File: config.mk
export PLATFORM = asap7
export DESIGN_NAME = rx_resp_arbiter
export DESIGN_NICKNAME = d
export VERILOG_FILES = /design/src/rtl/rx_resp_arbiter.sv
export SDC_FILE = /design/constraint.sdc
export NUM_CORES = 1
export LEC_CHECK = 0
export BUFFER_PORTS_ARGS = -buffer_cell BUFx2_ASAP7_75t_R
export CAP_MARGIN = 20
export CORE_ASPECT_RATIO = 1.2
export CORE_MARGIN = 0.5
export CORE_UTILIZATION = 61
export CORNER = WC
export CTS_CLUSTER_SIZE = 10
export DETAILED_ROUTE_END_ITERATION = 12
export HOLD_SLACK_MARGIN = 5.0
export PLACE_DENSITY = 0.82
export SLEW_MARGIN = 20
export SYNTH_ARGS = -nofsm -noshare
export SYNTH_HDL_FRONTEND = slang
export SYNTH_SLANG_ARGS = --single-unit
File: constraint.sdc
# times in ps, capacitances in fF
create_clock -name clk -period 700 [get_ports clk]
set_clock_uncertainty 15 [all_clocks]
set_input_delay 140 -clock clk [delete_from_list [all_inputs] [get_ports clk]]
set_output_delay 140 -clock clk [all_outputs]
set_load 10 [all_outputs]
File: src/rtl/rx_resp_arbiter.sv
// Response arbiter: per-channel tag FIFOs pair op_ids with completions, one hold
// slot per channel, one output register. Define RX_RR_ARB_EN for round-robin, else fixed priority.
module rx_resp_arbiter #(
  parameter int NUM_SW_INST = 5,
  parameter int W_WIDTH     = 8,
  parameter int ID_WIDTH    = 8,
  parameter int FIFO_DEPTH  = 4,
  localparam int CH_W       = (NUM_SW_INST > 1) ? $clog2(NUM_SW_INST) : 1
) (
  input  logic                           clk,
  input  logic                           rst_n,
  input  logic [NUM_SW_INST-1:0]         sel_en,
  input  logic [ID_WIDTH-1:0]            op_id,
  input  logic [NUM_SW_INST-1:0]         ack,
  input  logic [NUM_SW_INST*W_WIDTH-1:0] rd_data,
  input  logic                           out_ready,
  output logic [NUM_SW_INST-1:0]         sw_busy,
  output logic                           out_valid,
  output logic [W_WIDTH-1:0]             rd_data_out,
  output logic [ID_WIDTH-1:0]            op_id_out,
  output logic [CH_W-1:0]                ch_out,
  output logic [NUM_SW_INST-1:0]         err_ovf,
  output logic [NUM_SW_INST-1:0]         err_unexp
);

  localparam int PTR_W = $clog2(FIFO_DEPTH);
  localparam int CNT_W = PTR_W + 1;

  logic [ID_WIDTH-1:0]    r_mem       [NUM_SW_INST][FIFO_DEPTH];
  logic [PTR_W-1:0]       r_wr_ptr    [NUM_SW_INST];
  logic [PTR_W-1:0]       r_rd_ptr    [NUM_SW_INST];
  logic [CNT_W-1:0]       r_cnt       [NUM_SW_INST];
  logic [NUM_SW_INST-1:0] r_busy;
  logic [NUM_SW_INST-1:0] r_err_ovf;
  logic [NUM_SW_INST-1:0] r_err_unexp;
  logic [NUM_SW_INST-1:0] r_hold_vld;
  logic [ID_WIDTH-1:0]    r_hold_id   [NUM_SW_INST];
  logic [W_WIDTH-1:0]     r_hold_data [NUM_SW_INST];
  logic                   r_out_valid;
  logic [W_WIDTH-1:0]     r_out_data;
  logic [ID_WIDTH-1:0]    r_out_id;
  logic [CH_W-1:0]        r_out_ch;

  logic [NUM_SW_INST-1:0] w_full;
  logic [NUM_SW_INST-1:0] w_empty;
  logic [NUM_SW_INST-1:0] w_pop;
  logic [NUM_SW_INST-1:0] w_push;
  logic [NUM_SW_INST-1:0] w_drain;
  logic [NUM_SW_INST-1:0] w_hold_load;
  logic [NUM_SW_INST-1:0] w_err_ovf;
  logic [NUM_SW_INST-1:0] w_err_unexp;
  logic [CNT_W-1:0]       w_cnt_nxt   [NUM_SW_INST];
  logic [ID_WIDTH-1:0]    w_head      [NUM_SW_INST];
  logic                   w_out_load;
  logic                   w_grant_vld;
  logic [CH_W-1:0]        w_grant_idx;

  // Output handshake: a response transfers on a cycle where out_valid && out_ready;
  // the output register only reloads when it is empty or transferring, so it holds
  // steady under backpressure.
  assign w_out_load = ~r_out_valid | out_ready;

`ifdef RX_RR_ARB_EN
  logic [CH_W-1:0] r_rr_ptr;

  // Search starts at r_rr_ptr; the smallest offset with a valid hold wins.
  always_comb begin
    logic [CH_W:0] v_sum;
    w_grant_vld = 1'b0;
    w_grant_idx = '0;
    v_sum       = '0;
    for (int k = NUM_SW_INST - 1; k >= 0; k--) begin
      v_sum = {1'b0, r_rr_ptr} + (CH_W + 1)'(k);
      if (v_sum >= (CH_W + 1)'(NUM_SW_INST)) v_sum = v_sum - (CH_W + 1)'(NUM_SW_INST);
      if (r_hold_vld[v_sum[CH_W-1:0]]) begin
        w_grant_vld = 1'b1;
        w_grant_idx = v_sum[CH_W-1:0];
      end
    end
  end

  always_ff @(posedge clk or negedge rst_n) begin
    if (!rst_n) begin
      r_rr_ptr <= '0;
    end else if (w_out_load && w_grant_vld) begin
      if (w_grant_idx == CH_W'(NUM_SW_INST - 1)) r_rr_ptr <= '0;
      else                                       r_rr_ptr <= w_grant_idx + CH_W'(1);
    end
  end
`else
  // Fixed priority: descending scan so the lowest valid index is the last write.
  always_comb begin
    w_grant_vld = 1'b0;
    w_grant_idx = '0;
    for (int i = NUM_SW_INST - 1; i >= 0; i--) begin
      if (r_hold_vld[i]) begin
        w_grant_vld = 1'b1;
        w_grant_idx = CH_W'(i);
      end
    end
  end
`endif

  always_comb begin
    for (int i = 0; i < NUM_SW_INST; i++) begin
      w_full[i]      = (r_cnt[i] == CNT_W'(FIFO_DEPTH));
      w_empty[i]     = (r_cnt[i] == '0);
      w_head[i]      = r_mem[i][r_rd_ptr[i]];
      // A same-cycle push never makes an ack acceptable.
      w_pop[i]       = ack[i] & ~w_empty[i];
      w_push[i]      = sel_en[i] & (~w_full[i] | w_pop[i]);
      w_drain[i]     = w_out_load & w_grant_vld & (w_grant_idx == CH_W'(i));
      w_hold_load[i] = w_pop[i] & (~r_hold_vld[i] | w_drain[i]);
      w_err_ovf[i]   = sel_en[i] & w_full[i] & ~w_pop[i];
      w_err_unexp[i] = (ack[i] & w_empty[i]) | (w_pop[i] & r_hold_vld[i] & ~w_drain[i]);
      w_cnt_nxt[i]   = r_cnt[i] + CNT_W'(w_push[i]) - CNT_W'(w_pop[i]);
    end
  end

  // Tag storage carries no reset; only the pointers and count define its contents.
  always_ff @(posedge clk) begin
    for (int i = 0; i < NUM_SW_INST; i++) begin
      if (w_push[i]) r_mem[i][r_wr_ptr[i]] <= op_id;
    end
  end

  always_ff @(posedge clk or negedge rst_n) begin
    if (!rst_n) begin
      r_busy      <= '0;
      r_err_ovf   <= '0;
      r_err_unexp <= '0;
      r_hold_vld  <= '0;
      for (int i = 0; i < NUM_SW_INST; i++) begin
        r_wr_ptr[i]    <= '0;
        r_rd_ptr[i]    <= '0;
        r_cnt[i]       <= '0;
        r_hold_id[i]   <= '0;
        r_hold_data[i] <= '0;
      end
    end else begin
      r_err_ovf   <= w_err_ovf;
      r_err_unexp <= w_err_unexp;
      for (int i = 0; i < NUM_SW_INST; i++) begin
        if (w_push[i]) r_wr_ptr[i] <= r_wr_ptr[i] + PTR_W'(1);
        if (w_pop[i])  r_rd_ptr[i] <= r_rd_ptr[i] + PTR_W'(1);
        r_cnt[i]  <= w_cnt_nxt[i];
        r_busy[i] <= (w_cnt_nxt[i] != '0);
        if (w_hold_load[i]) begin
          r_hold_vld[i]  <= 1'b1;
          r_hold_id[i]   <= w_head[i];
          r_hold_data[i] <= rd_data[i*W_WIDTH +: W_WIDTH];
        end else if (w_drain[i]) begin
          r_hold_vld[i] <= 1'b0;
        end
      end
    end
  end

  always_ff @(posedge clk or negedge rst_n) begin
    if (!rst_n) begin
      r_out_valid <= 1'b0;
      r_out_data  <= '0;
      r_out_id    <= '0;
      r_out_ch    <= '0;
    end else if (w_out_load) begin
      r_out_valid <= w_grant_vld;
      if (w_grant_vld) begin
        r_out_data <= r_hold_data[w_grant_idx];
        r_out_id   <= r_hold_id[w_grant_idx];
        r_out_ch   <= w_grant_idx;
      end
    end
  end

  assign sw_busy     = r_busy;
  assign err_ovf     = r_err_ovf;
  assign err_unexp   = r_err_unexp;
  assign out_valid   = r_out_valid;
  assign rd_data_out = r_out_data;
  assign op_id_out   = r_out_id;
  assign ch_out      = r_out_ch;

endmodule

# --- Yosys cells after proc, flatten, opt, wreduce, memory -nomap -nowiden ---
# Memories as Yosys holds them, arrays and structs flattened.
# Index checks and enable logic that the tools add are counted.
op_classes:
  n_eq_ne: 9
  bitwise: 99
  n_lt_le_gt_ge: 16
  mux: 61
  n_reduce_logical: 22
  add_sub_neg: 20
op_table:
  columns: ["op", "n"]
  rows:
  - ["$mux W32", 5]
  - ["$mux W8", 19]
  - ["$bmux W8 S2", 5]
  - ["$demux W8 S2", 5]
  - ["$bmux W8 S3", 2]
  - ["$and A1 B1 Y1", 46]
  - ["$ge A3 B3 Y1 const B", 10]
  - ["$not A2 Y3", 10]
  - ["$not A1 Y1", 26]
  - ["$add A2 B1 Y2 const B", 10]
  - ["$mux W1", 20]
  - ["$eq A3 B3 Y1 const B", 6]
  - ["$logic_not A3 Y1", 6]
  - ["$or A1 B1 Y1", 16]
  - ["$add A3 B1 Y3", 5]
  - ["$lt A3 B1 Y1 const B", 5]
  - ["$mux W3", 5]
  - ["$reduce_bool A3 Y1", 5]
  - ["$sub A3 B1 Y3", 5]
  - ["$reduce_bool A2 Y1", 5]
  - ["$eq A3 B2 Y1 const B", 2]
  - ["$logic_and A1 B1 Y1", 5]
  - ["$ge A4 B4 Y1 const B", 1]
  - ["$not A3 Y4", 1]
  - ["2 further kinds", 2]
totals:
  input_bits: 61
  reg_bits: 155
  mem_bits_rw: 160
  n_memories: 1
memory_table:
  columns: ["memory", "words", "word_bits", "rd", "rd_ports_with_merged_regs", "wr", "line", "rtl"]
  rows:
  - ["r_mem", 5, 32, 5, 0, 5, "29", "logic [ID_WIDTH-1:0] r_mem [NUM_SW_INST][FIFO_DEPTH];"]

# --- Longest topological paths before layout ---
# Gate-level depths: netlist of run 1.
logic_depth:
  ltp_word: 10
  mapped_depth: 9
  depth_no_buf: 8

# --- Worst setup path before layout of run 1 ---
# OpenSTA, ideal clock, no wires.
synth_path:
  path_kind: "input to register"
  from: "input port ack[4]"
  to: "register r_busy[4] (netlist: sw_busy[4])"
  setup_ps: 13.4
  path_stages: 9
  t_arrival_ps: 501.2
  slack_ps: 170.5
  path_cell_list: "OR2x2 > OA21x2 > BUFx6f > AO21x2 > NAND2x1 > FAx1 > XNOR2x2 > XNOR2x2 > OR3x2"
synth_lines:
  columns: ["element", "line", "rtl"]
  rows:
  - ["from (decl)", "14", "input logic [NUM_SW_INST-1:0] ack,"]
  - ["to (signal, indexed assignment)", "147", "r_busy[i] <= (w_cnt_nxt[i] != '0);"]
  - ["to (decl)", "33", "logic [NUM_SW_INST-1:0] r_busy;"]

==> impl_metrics.py, run 1 <==
metrics = {
    "global_route": {
        "busiest_layer": "M2",
        "grt_overflow": 0,
        "grt_pass1_vias": 12410,
        "use_m4": 0.0222,
        "grt_max_degree": 78,
        "grtUsagem3": 0.266,
        "grtUsagem2": 0.289,
        "grt_pass1_wl_um": 6220,
        "gr-usage-all-layers": 0.124,
    },
    "power": {
        "leakage_nw": 2260,
        "power.density_nw_per_um2": 8690,
        "max-vdd-ir-drop_mv": 2.36,
    },
    "final_layout": {
        "final_cell_mix": "234 x AO21x1, 160 x DFFHQNx1, 158 x INVx1, 155 x DFFASRHQNx1, 155 x TIEHIx1",
        "n_fill_cell": 1732,
        "fin_nets": 1751,
        "final_common_cell": "AO21x1",
        "drive_above_1_share": 0.267,
        "num_antenna_cells": 0,
        "final_cells": 1864,
        "area_delta_synth_final_pct": 9.07,
    },
    "clock_network": {
        "clk_path_buf_depth": 3,
        "hold_buffers": 0,
        "clk_pin_slew_ps": 22,
        "cts_tree": "done",
        "htree_levels": 2,
        "cts_buffers": 38,
        "cts_repair_resize_count": 0,
        "clock-sinks": 315,
        "cts_root_buf": "BUFx4",
        "insertion_delay_ps": 139,
        "cts_setup_buffers": 0,
    },
    "placement": {
        "hpwl_um": 2740,
        "placed_cells": 1789,
        "globalplace.congestion": 0.569,
        "portBuffers": 95,
    },
    "yosys": {
        "yosysUniqueCellTypes": 40,
        "avgSynthCellArea_sq_um": 0.144,
        "ys_seq_area_frac": 0.495,
        "synth_top_area_frac": 0.276,
        "synthCells": 1483,
        "synth_area_leaders": "DFFASRHQNx1 28%, DFFHQNx1 22%, AO21x1 9.6%",
        "ys_warn_count": 2,
        "ys_ff_latch": 315,
        "yosys.area.top_type": "DFFASRHQNx1",
        "syn_area_sq_um": 213,
    },
    "timing": {
        "worstMarginPinSlew_ps": 249,
        "max_slew_margin": 0.222,
        "hold_ws_ps": 16.4,
        "hold_viol": 0,
        "setup_tns_ps": 0,
        "period_needed_ps": 531,
        "rsz0062_at_grt": "no",
        "setup_viol": 0,
        "period_share": 0.758,
        "drv_slew": 0,
        "timing.fmax_mhz": 1880,
    },
    "critical_path": {
        "start_kind": "register",
        "crit_top_cell": "XNOR2x2",
        "critPathCaptureType": "register",
        "cpMaxStageDelayCell": "DFFASRHQNx1",
        "path_class": "register to register",
        "crit_arrival_ps": 645,
        "slowest_delay_ps": 120,
        "path_cells": "NAND3x1 > AND3x1 > AO21x2 > NAND2x1 > FAx1 > XNOR2x2 > XNOR2x2 > OR3x2",
        "crit_fanout": 5,
        "cp.required_ps": 814,
    },
    "floorplanning": {
        "die_y_um": 21.5,
        "rows": 75,
        "die_w_um": 18.1,
        "pin_count": 96,
        "die_area_sq_um": 388,
        "core_sq_um": 344,
        "initial_core_util": 0.618,
    },
    "route": {
        "wl_per_cell_um": 2.09,
        "routed_wl_um": 3890,
        "antenna_left": 0,
        "wl_m3_um": 2010,
        "wl_m4_um": 409,
        "drtPass1Iterations": 5,
        "drtIter0Drc": 294,
        "wl_m2_um": 1360,
        "drc": 0,
        "vias": 13691,
        "via_per_inst": 7.34,
    },
    "flow_run": {
        "cap_violations": 0,
    },
    "worst_hold_path": {
        "hold_path.class": "input port to register",
    },
    "run_status": {
        "status": "finished, final reports clean",
    },
}
[report_power, final]
group | internal, mW | switching [mW] | total (mW)
Combinational | 0.422 | 0.386 | 0.809
Sequential | 0.735 | 0.158 | 0.894
Clock | 0.178 | 0.139 | 0.317
Total | 1.34 | 0.682 | 2.02
[cell families after synthesis]
kind of cell,synth area share
AOI/OAI and AO/OA,0.235
buffers and inverters,0.0744
adders and majority gates,0.00479
xor gates and xnor gates,0.0250
DFF,0.495
other,0.000205
and+or+nand+nor,0.166
[metrics by stage]
step | total power [mW] | utilization | cell area, sq um | worst slack, ps
detailed placement | 1.71 | 0.647 | 223 | 126
global route | 2.09 | 0.675 | 232 | 153
CTS | 2.02 | 0.673 | 232 | 166
floorplan | 1.63 | - | 220 | 170
global placement | 1.69 | 0.647 | 223 | 133
finish | 2.02 | 0.675 | 232 | 169
[flip-flops by register name, indices dropped and copies added (netlist names)]
signal	cells
out_valid	1
r_cnt	15
rd_data_out	8
r_hold_vld	5
r_hold_data	40
op_id_out	8
sw_busy	5
ch_out	3
err_ovf	5
err_unexp	5
r_wr_ptr	10
r_hold_id	40
r_mem	160
r_rd_ptr	10
[cell type report]
type	instances	area (sq um)	share of cell area
Tap cell	150	4.37	0.0188
Multi-Input combinational cell	908	91.7	0.395
Clock buffer	67	8.91	0.0383
Tie cell	155	6.78	0.0292
Timing Repair Buffer	110	8.19	0.0353
Clock inverter	2	0.0875	0.000376
Inverter	157	6.88	0.0296
Sequential cell	315	105	0.454
[worst max-delay path: cells and delay by family (launching register included)]
family | cells | cell delay [ps]
AND/OR/NAND/NOR | 4 | 199
flip-flops | 1 | 120
XOR/XNOR | 2 | 109
AO/OA/AOI/OAI | 1 | 40
adder cells (fa/ha/maj) | 1 | 39
[path summary, 6_finish.rpt]
| check | startpoint | end | slack (ps) | cells after the start |
|---|---|---|---|---|
| max reg2reg | r_cnt[0]$_DFF_PN0_ | sw_busy[4]$_DFF_PN0_ | 169 | 8 |
| max in group asynchronous | rst_n | r_wr_ptr[4]$_DFFE_PN0P_ | 452 | 3 |
| min reg2reg | op_id_out[0]$_DFFE_PN0P_ | op_id_out[0]$_DFFE_PN0P_ | 69 | 1 |
| max | r_cnt[0]$_DFF_PN0_ | sw_busy[4]$_DFF_PN0_ | 169 | 8 |
| min | rd_data[3] | r_hold_data[35]$_DFFE_PN0P_ | 16 | 2 |
| min in group asynchronous | rst_n | r_hold_data[33]$_DFFE_PN0P_ | 27 | 2 |
[metal layers]
| metal | vias up | part of all wire |
|---|---|---|
| M6 | 0 | 0 |
| M2 | 7577 | 0.35 |
| M5 | 0 | 0.026 |
| M1 | 5204 | - |
| M3 | 830 | 0.52 |
| M4 | 80 | 0.11 |
| M7 | - | 0 |
[cells in the mapped netlist (all sizes together)]
cell,number
NAND3,7
NAND2,97
OAI21,2
AO22,1
BUF,102
DFFASRHQN,155
AND2,53
NOR2,146
OA21,59
AND5,1
AO21,237
XNOR2,27
OR2,10
INV,157
AOI21,44
AO32,17
OA22,14
TIEHI,1
XOR2,6
DFFHQN,160
NOR3,1
OAI22,16
OR3,12
AND4,24
OR4,2
FA,5
OA211,97
AND3,30
Power figures use the tool's default switching activity.
==> run 2, diff against run 1 <==
--- a/config.mk
+++ b/config.mk
@@ -9,12 +9,12 @@
 export CAP_MARGIN = 20
 export CORE_ASPECT_RATIO = 1.2
 export CORE_MARGIN = 0.5
-export CORE_UTILIZATION = 61
+export CORE_UTILIZATION = 55
 export CORNER = WC
 export CTS_CLUSTER_SIZE = 10
 export DETAILED_ROUTE_END_ITERATION = 12
 export HOLD_SLACK_MARGIN = 5.0
-export PLACE_DENSITY = 0.82
+export PLACE_DENSITY = 0.78
 export SLEW_MARGIN = 20
 export SYNTH_ARGS = -nofsm -noshare
 export SYNTH_HDL_FRONTEND = slang
==> constraint.sdc (replaced) <==
# times in ps, capacitances in fF
create_clock -name clk -period 430 [get_ports clk]
set_clock_uncertainty 15 [all_clocks]
set_input_delay 86 -clock clk [delete_from_list [all_inputs] [get_ports clk]]
set_output_delay 86 -clock clk [all_outputs]
set_load 10 [all_outputs]
==> run 2 against run 1 <==
The run now ends with setup timing unresolved. Critical path depth stayed put. Sequential share of layout area is 4.1 points lower. First-iteration DRC count is 38% higher. Sequential cell count stayed put. Sequential power is 60% higher. Non-clock buffer count is 201 higher. Clock power is 150% higher. Largest power group is now combinational cells. Die area is 10% higher. Worst hold slack worse by 5.1 ps.
==> impl_metrics.py, run 2 (synthesized netlist as in run 1, its figures left out) <==
metrics = {
    "run_status": {
        "status": "finished with violations",
        "violations": "setup timing",
    },
    "timing": {
        "period_share": 1.11,
        "rsz0062_at_grt": "yes",
        "fin_ws_ps": -48.4,
        "period_needed_ps": 478,
        "hold_viol": 0,
        "max_slew_margin": 0.475,
        "timing.fmax_mhz": 2090,
        "worstMarginPinSlew_ps": 168,
        "drv_slew": 0,
        "setup_viol": 6,
    },
    "global_route": {
        "grt_max_degree": 58,
        "gr-usage-all-layers": 0.122,
        "grtUsagem2": 0.289,
        "grt_pass1_vias": 13490,
        "grtUsagem3": 0.257,
        "use_m4": 0.0227,
        "busiest_layer": "M2",
        "grt_overflow": 0,
        "grt_pass1_wl_um": 6840,
    },
    "final_layout": {
        "drive_above_1_share": 0.349,
        "area_delta_synth_final_pct": 20.0,
        "final_util": 0.670,
        "largest_reg_flops": 160,
        "final_common_cell": "BUFx2",
        "fin_nets": 1951,
        "num_antenna_cells": 0,
        "final_area_sq_um": 256,
        "final_cells": 2070,
        "final_cell_mix": "283 x BUFx2, 234 x AO21x1, 160 x DFFHQNx1",
    },
    "clock_network": {
        "cts_tree": "done",
        "cts_root_buf": "BUFx8",
        "htree_levels": 2,
        "clk_pin_slew_ps": 16,
        "cts_buffers": 37,
        "insertion_delay_ps": 128,
        "clk_path_buf_depth": 3,
        "clock-sinks": 315,
    },
    "critical_path": {
        "path_class": "register to register",
        "reg2reg_depth": 8,
        "r2r-end": "sw_busy[4]$_DFF_PN0_",
        "crit_start": "r_cnt[0]$_DFF_PN0_",
        "r2r-start": "r_cnt[0]$_DFF_PN0_",
        "start_kind": "register",
        "crit_arrival_ps": 577,
        "critPathCapture": "sw_busy[4]$_DFF_PN0_",
        "cp.required_ps": 529,
        "critPathCaptureType": "register",
        "r2r_slack_ps": -48,
        "crit_fanout": 3,
    },
    "floorplanning": {
        "die_area_sq_um": 428,
        "pin_count": 96,
        "die_y_um": 22.6,
        "die_w_um": 19.0,
        "initial_core_util": 0.559,
        "core_sq_um": 381,
        "rows": 79,
    },
    "power": {
        "max-vdd-ir-drop_mv": 5.06,
        "power.total_mw": 3.70,
        "leakage_nw": 2740,
        "clock_power_share": 0.214,
        "switching_share": 0.324,
        "seq_power_share": 0.388,
        "power.density_nw_per_um2": 14500,
        "internal-power_mw": 2.50,
        "switchingPower_mw": 1.20,
        "pwr-share-comb": 0.398,
    },
    "route": {
        "drtIter0Drc": 405,
        "drtPass1Iterations": 4,
        "routed_wl_um": 4300,
        "antenna_left": 0,
        "wl_per_cell_um": 2.08,
        "drc": 0,
        "via_per_inst": 7.08,
        "vias": 14658,
    },
    "placement": {
        "placed_cells": 1883,
        "hpwl_um": 2880,
        "dpl_cell_area_sq_um": 232,
        "portBuffers": 95,
        "globalplace.congestion": 0.593,
    },
    "worst_hold_path": {
        "hold_depth": 3,
        "hold_path.class": "input port to register",
    },
    "flow_run": {
        "cap_violations": 0,
    },
}
-- run 2: cell types whose count changed in the layout (fill, tap and decap cells not counted), sizes merged --
cell / before / now
INV: 159 / 158
BUF: 177 / 376
-- run 2: repair_timing --
action / in CTS / in global routing
endpoints found under the setup margin: 39 / 63
gates cloned: 0 / 1
setup buffers: 13 / 10
hold buffers: 97 / 0
pin swaps: 13 / 4
hold endpoints to repair: 106 / 0
-- run 2: worst min-delay path by stage --
| stage | from | endpoint | slack, ps |
|---|---|---|---|
| 2_1_floorplan | rst_n | ch_out[0]$_DFFE_PN0P_ | 43 |
| 3_3_place_gp | r_hold_id[15]$_DFFE_PN0P_ | r_hold_id[15]$_DFFE_PN0P_ | 68 |
| 3_5_place_dp | rd_data_out[2]$_DFFE_PN0P_ | rd_data_out[2]$_DFFE_PN0P_ | 68 |
| 4_1_cts | sel_en[2] | err_ovf[2]$_DFF_PN0_ | 7 |
| 5_1_grt | sel_en[2] | err_ovf[2]$_DFF_PN0_ | 6 |
| 6_report | sel_en[2] | err_ovf[2]$_DFF_PN0_ | 11 |
-- run 2: routing by layer --
metal  vias to the layer above  part of all wire  wire, um
M7                           -                 0         0
M1                        5600                 -         -
M6                           0           0.00047         2
M4                          88              0.10       436
M3                         897              0.51      2210
M5                           2             0.024       104
M2                        8071              0.36      1550
-- run 2: through the flow --
stage	hold slack, ps	worst slack, ps	setup TNS, ps
CTS	6.88	-49.7	-72.8
floorplan	42.8	-76.0	-200
finish	11.2	-48.4	-103
detailed placement	68.0	-48.7	-248
global route	6.02	-55.7	-272
global placement	67.8	-37.2	-111
-- run 2: critical path, cell delays in order (launching register included) --
cell	delay (ps)
DFFASRHQNx1	106
NAND3x1	46
AND3x2	51
AO21x2	30
NAND2x1	19
FAx1	37
XNOR2x2	64
XNOR2x2	42
OR3x2	53
-- run 2: power groups by stage --
stage	clock network, mW	registers [mW]	logic (mW)
floorplan	0	1.40	1.25
global placement	0	1.44	1.39
detailed placement	0	1.45	1.41
CTS	0.797	1.43	1.45
global route	0.823	1.45	1.54
finish	0.792	1.43	1.47
-- run 2: cell type report --
cell class / count / area (sq um)
fillers: 1787 / 126
tie cells: 155 / 6.78
well taps: 158 / 4.61
inverters: 157 / 6.90
clock buffers: 65 / 14.0
multi-input cells: 908 / 92.1
clock inverters: 1 / 0.146
repair buffers: 311 / 25.6
flip-flops and latches: 315 / 105
==> run 3, diff against run 2 <==
--- a/config.mk
+++ b/config.mk
@@ -7,7 +7,6 @@
 export LEC_CHECK = 0
 export BUFFER_PORTS_ARGS = -buffer_cell BUFx2_ASAP7_75t_R
 export CAP_MARGIN = 20
-export CORE_ASPECT_RATIO = 1.2
 export CORE_MARGIN = 0.5
 export CORE_UTILIZATION = 55
 export CORNER = WC
@@ -15,6 +14,7 @@
 export DETAILED_ROUTE_END_ITERATION = 12
 export HOLD_SLACK_MARGIN = 5.0
 export PLACE_DENSITY = 0.78
+export SKIP_LAST_GASP = 1
 export SLEW_MARGIN = 20
 export SYNTH_ARGS = -nofsm -noshare
 export SYNTH_HDL_FRONTEND = slang
==> run 3 against run 2 <==
The flow still finishes with violations (setup timing). Sequential cell count did not move. Clock power fell by 30%. First-iteration DRC count fell by 8.4%. Critical path type unchanged. Critical endpoint unchanged. Largest cell class unchanged.
==> impl_metrics.py, run 3 (synthesized netlist as in run 1, its figures left out) <==
metrics = {
    "floorplanning": {
        "initial_core_util": 0.559,
        "die_y_um": 20.7,
        "pin_count": 96,
        "die_area_sq_um": 428,
        "die_w_um": 20.7,
        "rows": 72,
        "core_sq_um": 381,
    },
    "critical_path": {
        "r2r-end": "sw_busy[4]$_DFF_PN0_",
        "crit_fanout": 3,
        "start_kind": "register",
        "reg2reg_depth": 8,
        "critPathCaptureType": "register",
        "r2r-start": "r_cnt[1]$_DFF_PN0_",
        "critPathCapture": "sw_busy[4]$_DFF_PN0_",
        "path_class": "register to register",
        "cp.required_ps": 552,
        "r2r_slack_ps": -42,
        "crit_start": "r_cnt[1]$_DFF_PN0_",
        "crit_arrival_ps": 593,
    },
    "global_route": {
        "grt_pass1_vias": 13511,
        "grt_overflow": 0,
        "grt_max_degree": 46,
        "gr-usage-all-layers": 0.120,
        "grt_pass1_wl_um": 6780,
    },
    "clock_network": {
        "cts_tree": "done",
        "cts_root_buf": "BUFx4",
        "cts_buffers": 40,
        "clock-sinks": 315,
        "htree_levels": 2,
        "insertion_delay_ps": 146,
        "clk_path_buf_depth": 3,
        "clk_pin_slew_ps": 22,
    },
    "route": {
        "drtPass1Iterations": 4,
        "wl_per_cell_um": 2.10,
        "drc": 0,
        "vias": 15198,
        "drtIter0Drc": 371,
        "routed_wl_um": 4500,
        "antenna_left": 0,
        "via_per_inst": 7.11,
    },
    "final_layout": {
        "final_common_cell": "BUFx2",
        "seq_area_sq_um": 105,
        "num_antenna_cells": 0,
        "area_delta_synth_final_pct": 20.8,
        "largest_reg_flops": 160,
        "fin_nets": 2030,
        "final_util": 0.675,
        "drive_above_1_share": 0.376,
        "final_cells": 2138,
        "final_cell_mix": "329 x BUFx2, 234 x AO21x1, 160 x DFFHQNx1",
        "multi_input_area_sq_um": 92.8,
        "n_fill_cell": 1724,
    },
    "placement": {
        "portBuffers": 95,
        "globalplace.congestion": 0.556,
        "hpwl_um": 2810,
        "placed_cells": 1873,
    },
    "timing": {
        "rsz0062_at_grt": "yes",
        "max_slew_margin": 0.455,
        "hold_viol": 0,
        "period_needed_ps": 472,
        "timing.fmax_mhz": 2120,
        "setup_viol": 11,
        "period_share": 1.10,
        "setup_tns_ps": -93.4,
        "worstMarginPinSlew_ps": 174,
        "fin_ws_ps": -41.6,
        "drv_slew": 0,
    },
    "run_status": {
        "violations": "setup timing",
        "status": "finished with violations",
    },
    "worst_hold_path": {
        "hold_depth": 2,
        "hold_path.class": "input port to register",
    },
    "power": {
        "leakage_nw": 2720,
        "power.density_nw_per_um2": 13600,
        "max-vdd-ir-drop_mv": 4.41,
    },
    "flow_run": {
        "cap_violations": 0,
    },
}
## run 3: metrics by stage
step                      area (sq um)  hold WS [ps]  setup WS (ps)  power (mW)
after floorplan                    220          42.8          -76.0        2.65
after global placement             231          67.5          -37.1        2.83
after detailed placement           231          68.1          -45.3        2.86
after CTS                          251          5.31          -43.2        3.44
after global routing               257          5.13          -49.2        3.63
final                              257          13.3          -41.6        3.51
## run 3: how the worst min path moves through the flow
stage                               from                         to
6_report                        op_id[3]     r_mem[0][43]$_DFFE_PP_
5_1_grt                         op_id[6]     r_mem[0][46]$_DFFE_PP_
4_1_cts                           ack[2]     err_unexp[2]$_DFF_PN0_
3_5_place_dp    op_id_out[3]$_DFFE_PN0P_   op_id_out[3]$_DFFE_PN0P_
3_3_place_gp   r_hold_id[19]$_DFFE_PN0P_  r_hold_id[19]$_DFFE_PN0P_
2_1_floorplan                      rst_n      ch_out[0]$_DFFE_PN0P_
## run 3: report_power, final
part / internal (mW) / switching (mW) / total (mW)
clock: 0.320 / 0.238 / 0.558
combinational: 0.813 / 0.716 / 1.53
sequential: 1.20 / 0.224 / 1.42
total: 2.33 / 1.18 / 3.51
## run 3: critical path: stages, from the launching register on
cell	delay, ps
DFFASRHQNx1	112
NAND3x1	44
AND3x2	51
AO21x2	29
NAND2x1	18
FAx1	36
XNOR2x2	64
XNOR2x2	42
OR3x2	53
## run 3: cell type report
cell class	instances	area share
flip-flops and latches	315	0.410
multi-input cells	913	0.361
repair buffers	382	0.122
clock buffers	70	0.0376
inverters	157	0.0269
tie cells	155	0.0263
well taps	144	0.0163
clock inverters	2	0.000453
## run 3: layer usage
| metal | vias to the layer above | wire, um | track usage |
|---|---|---|---|
| M1 | 5768 | - | - |
| M2 | 8195 | 1550 | 0.292 |
| M3 | 1129 | 2280 | 0.246 |
| M4 | 106 | 575 | 0.0277 |
| M5 | 0 | 95 | 0.0253 |
| M6 | 0 | 0 | 0 |
| M7 | - | 0 | 0 |
## run 3: what timing repair did
action                                 4_1_cts  5_1_grt
cloned                                       0        6
pin swaps                                   14       17
endpoints found under the hold margin      104       24
hold buffers                               121       24
setup endpoints to repair                   39       71
setup buffers                               11       32
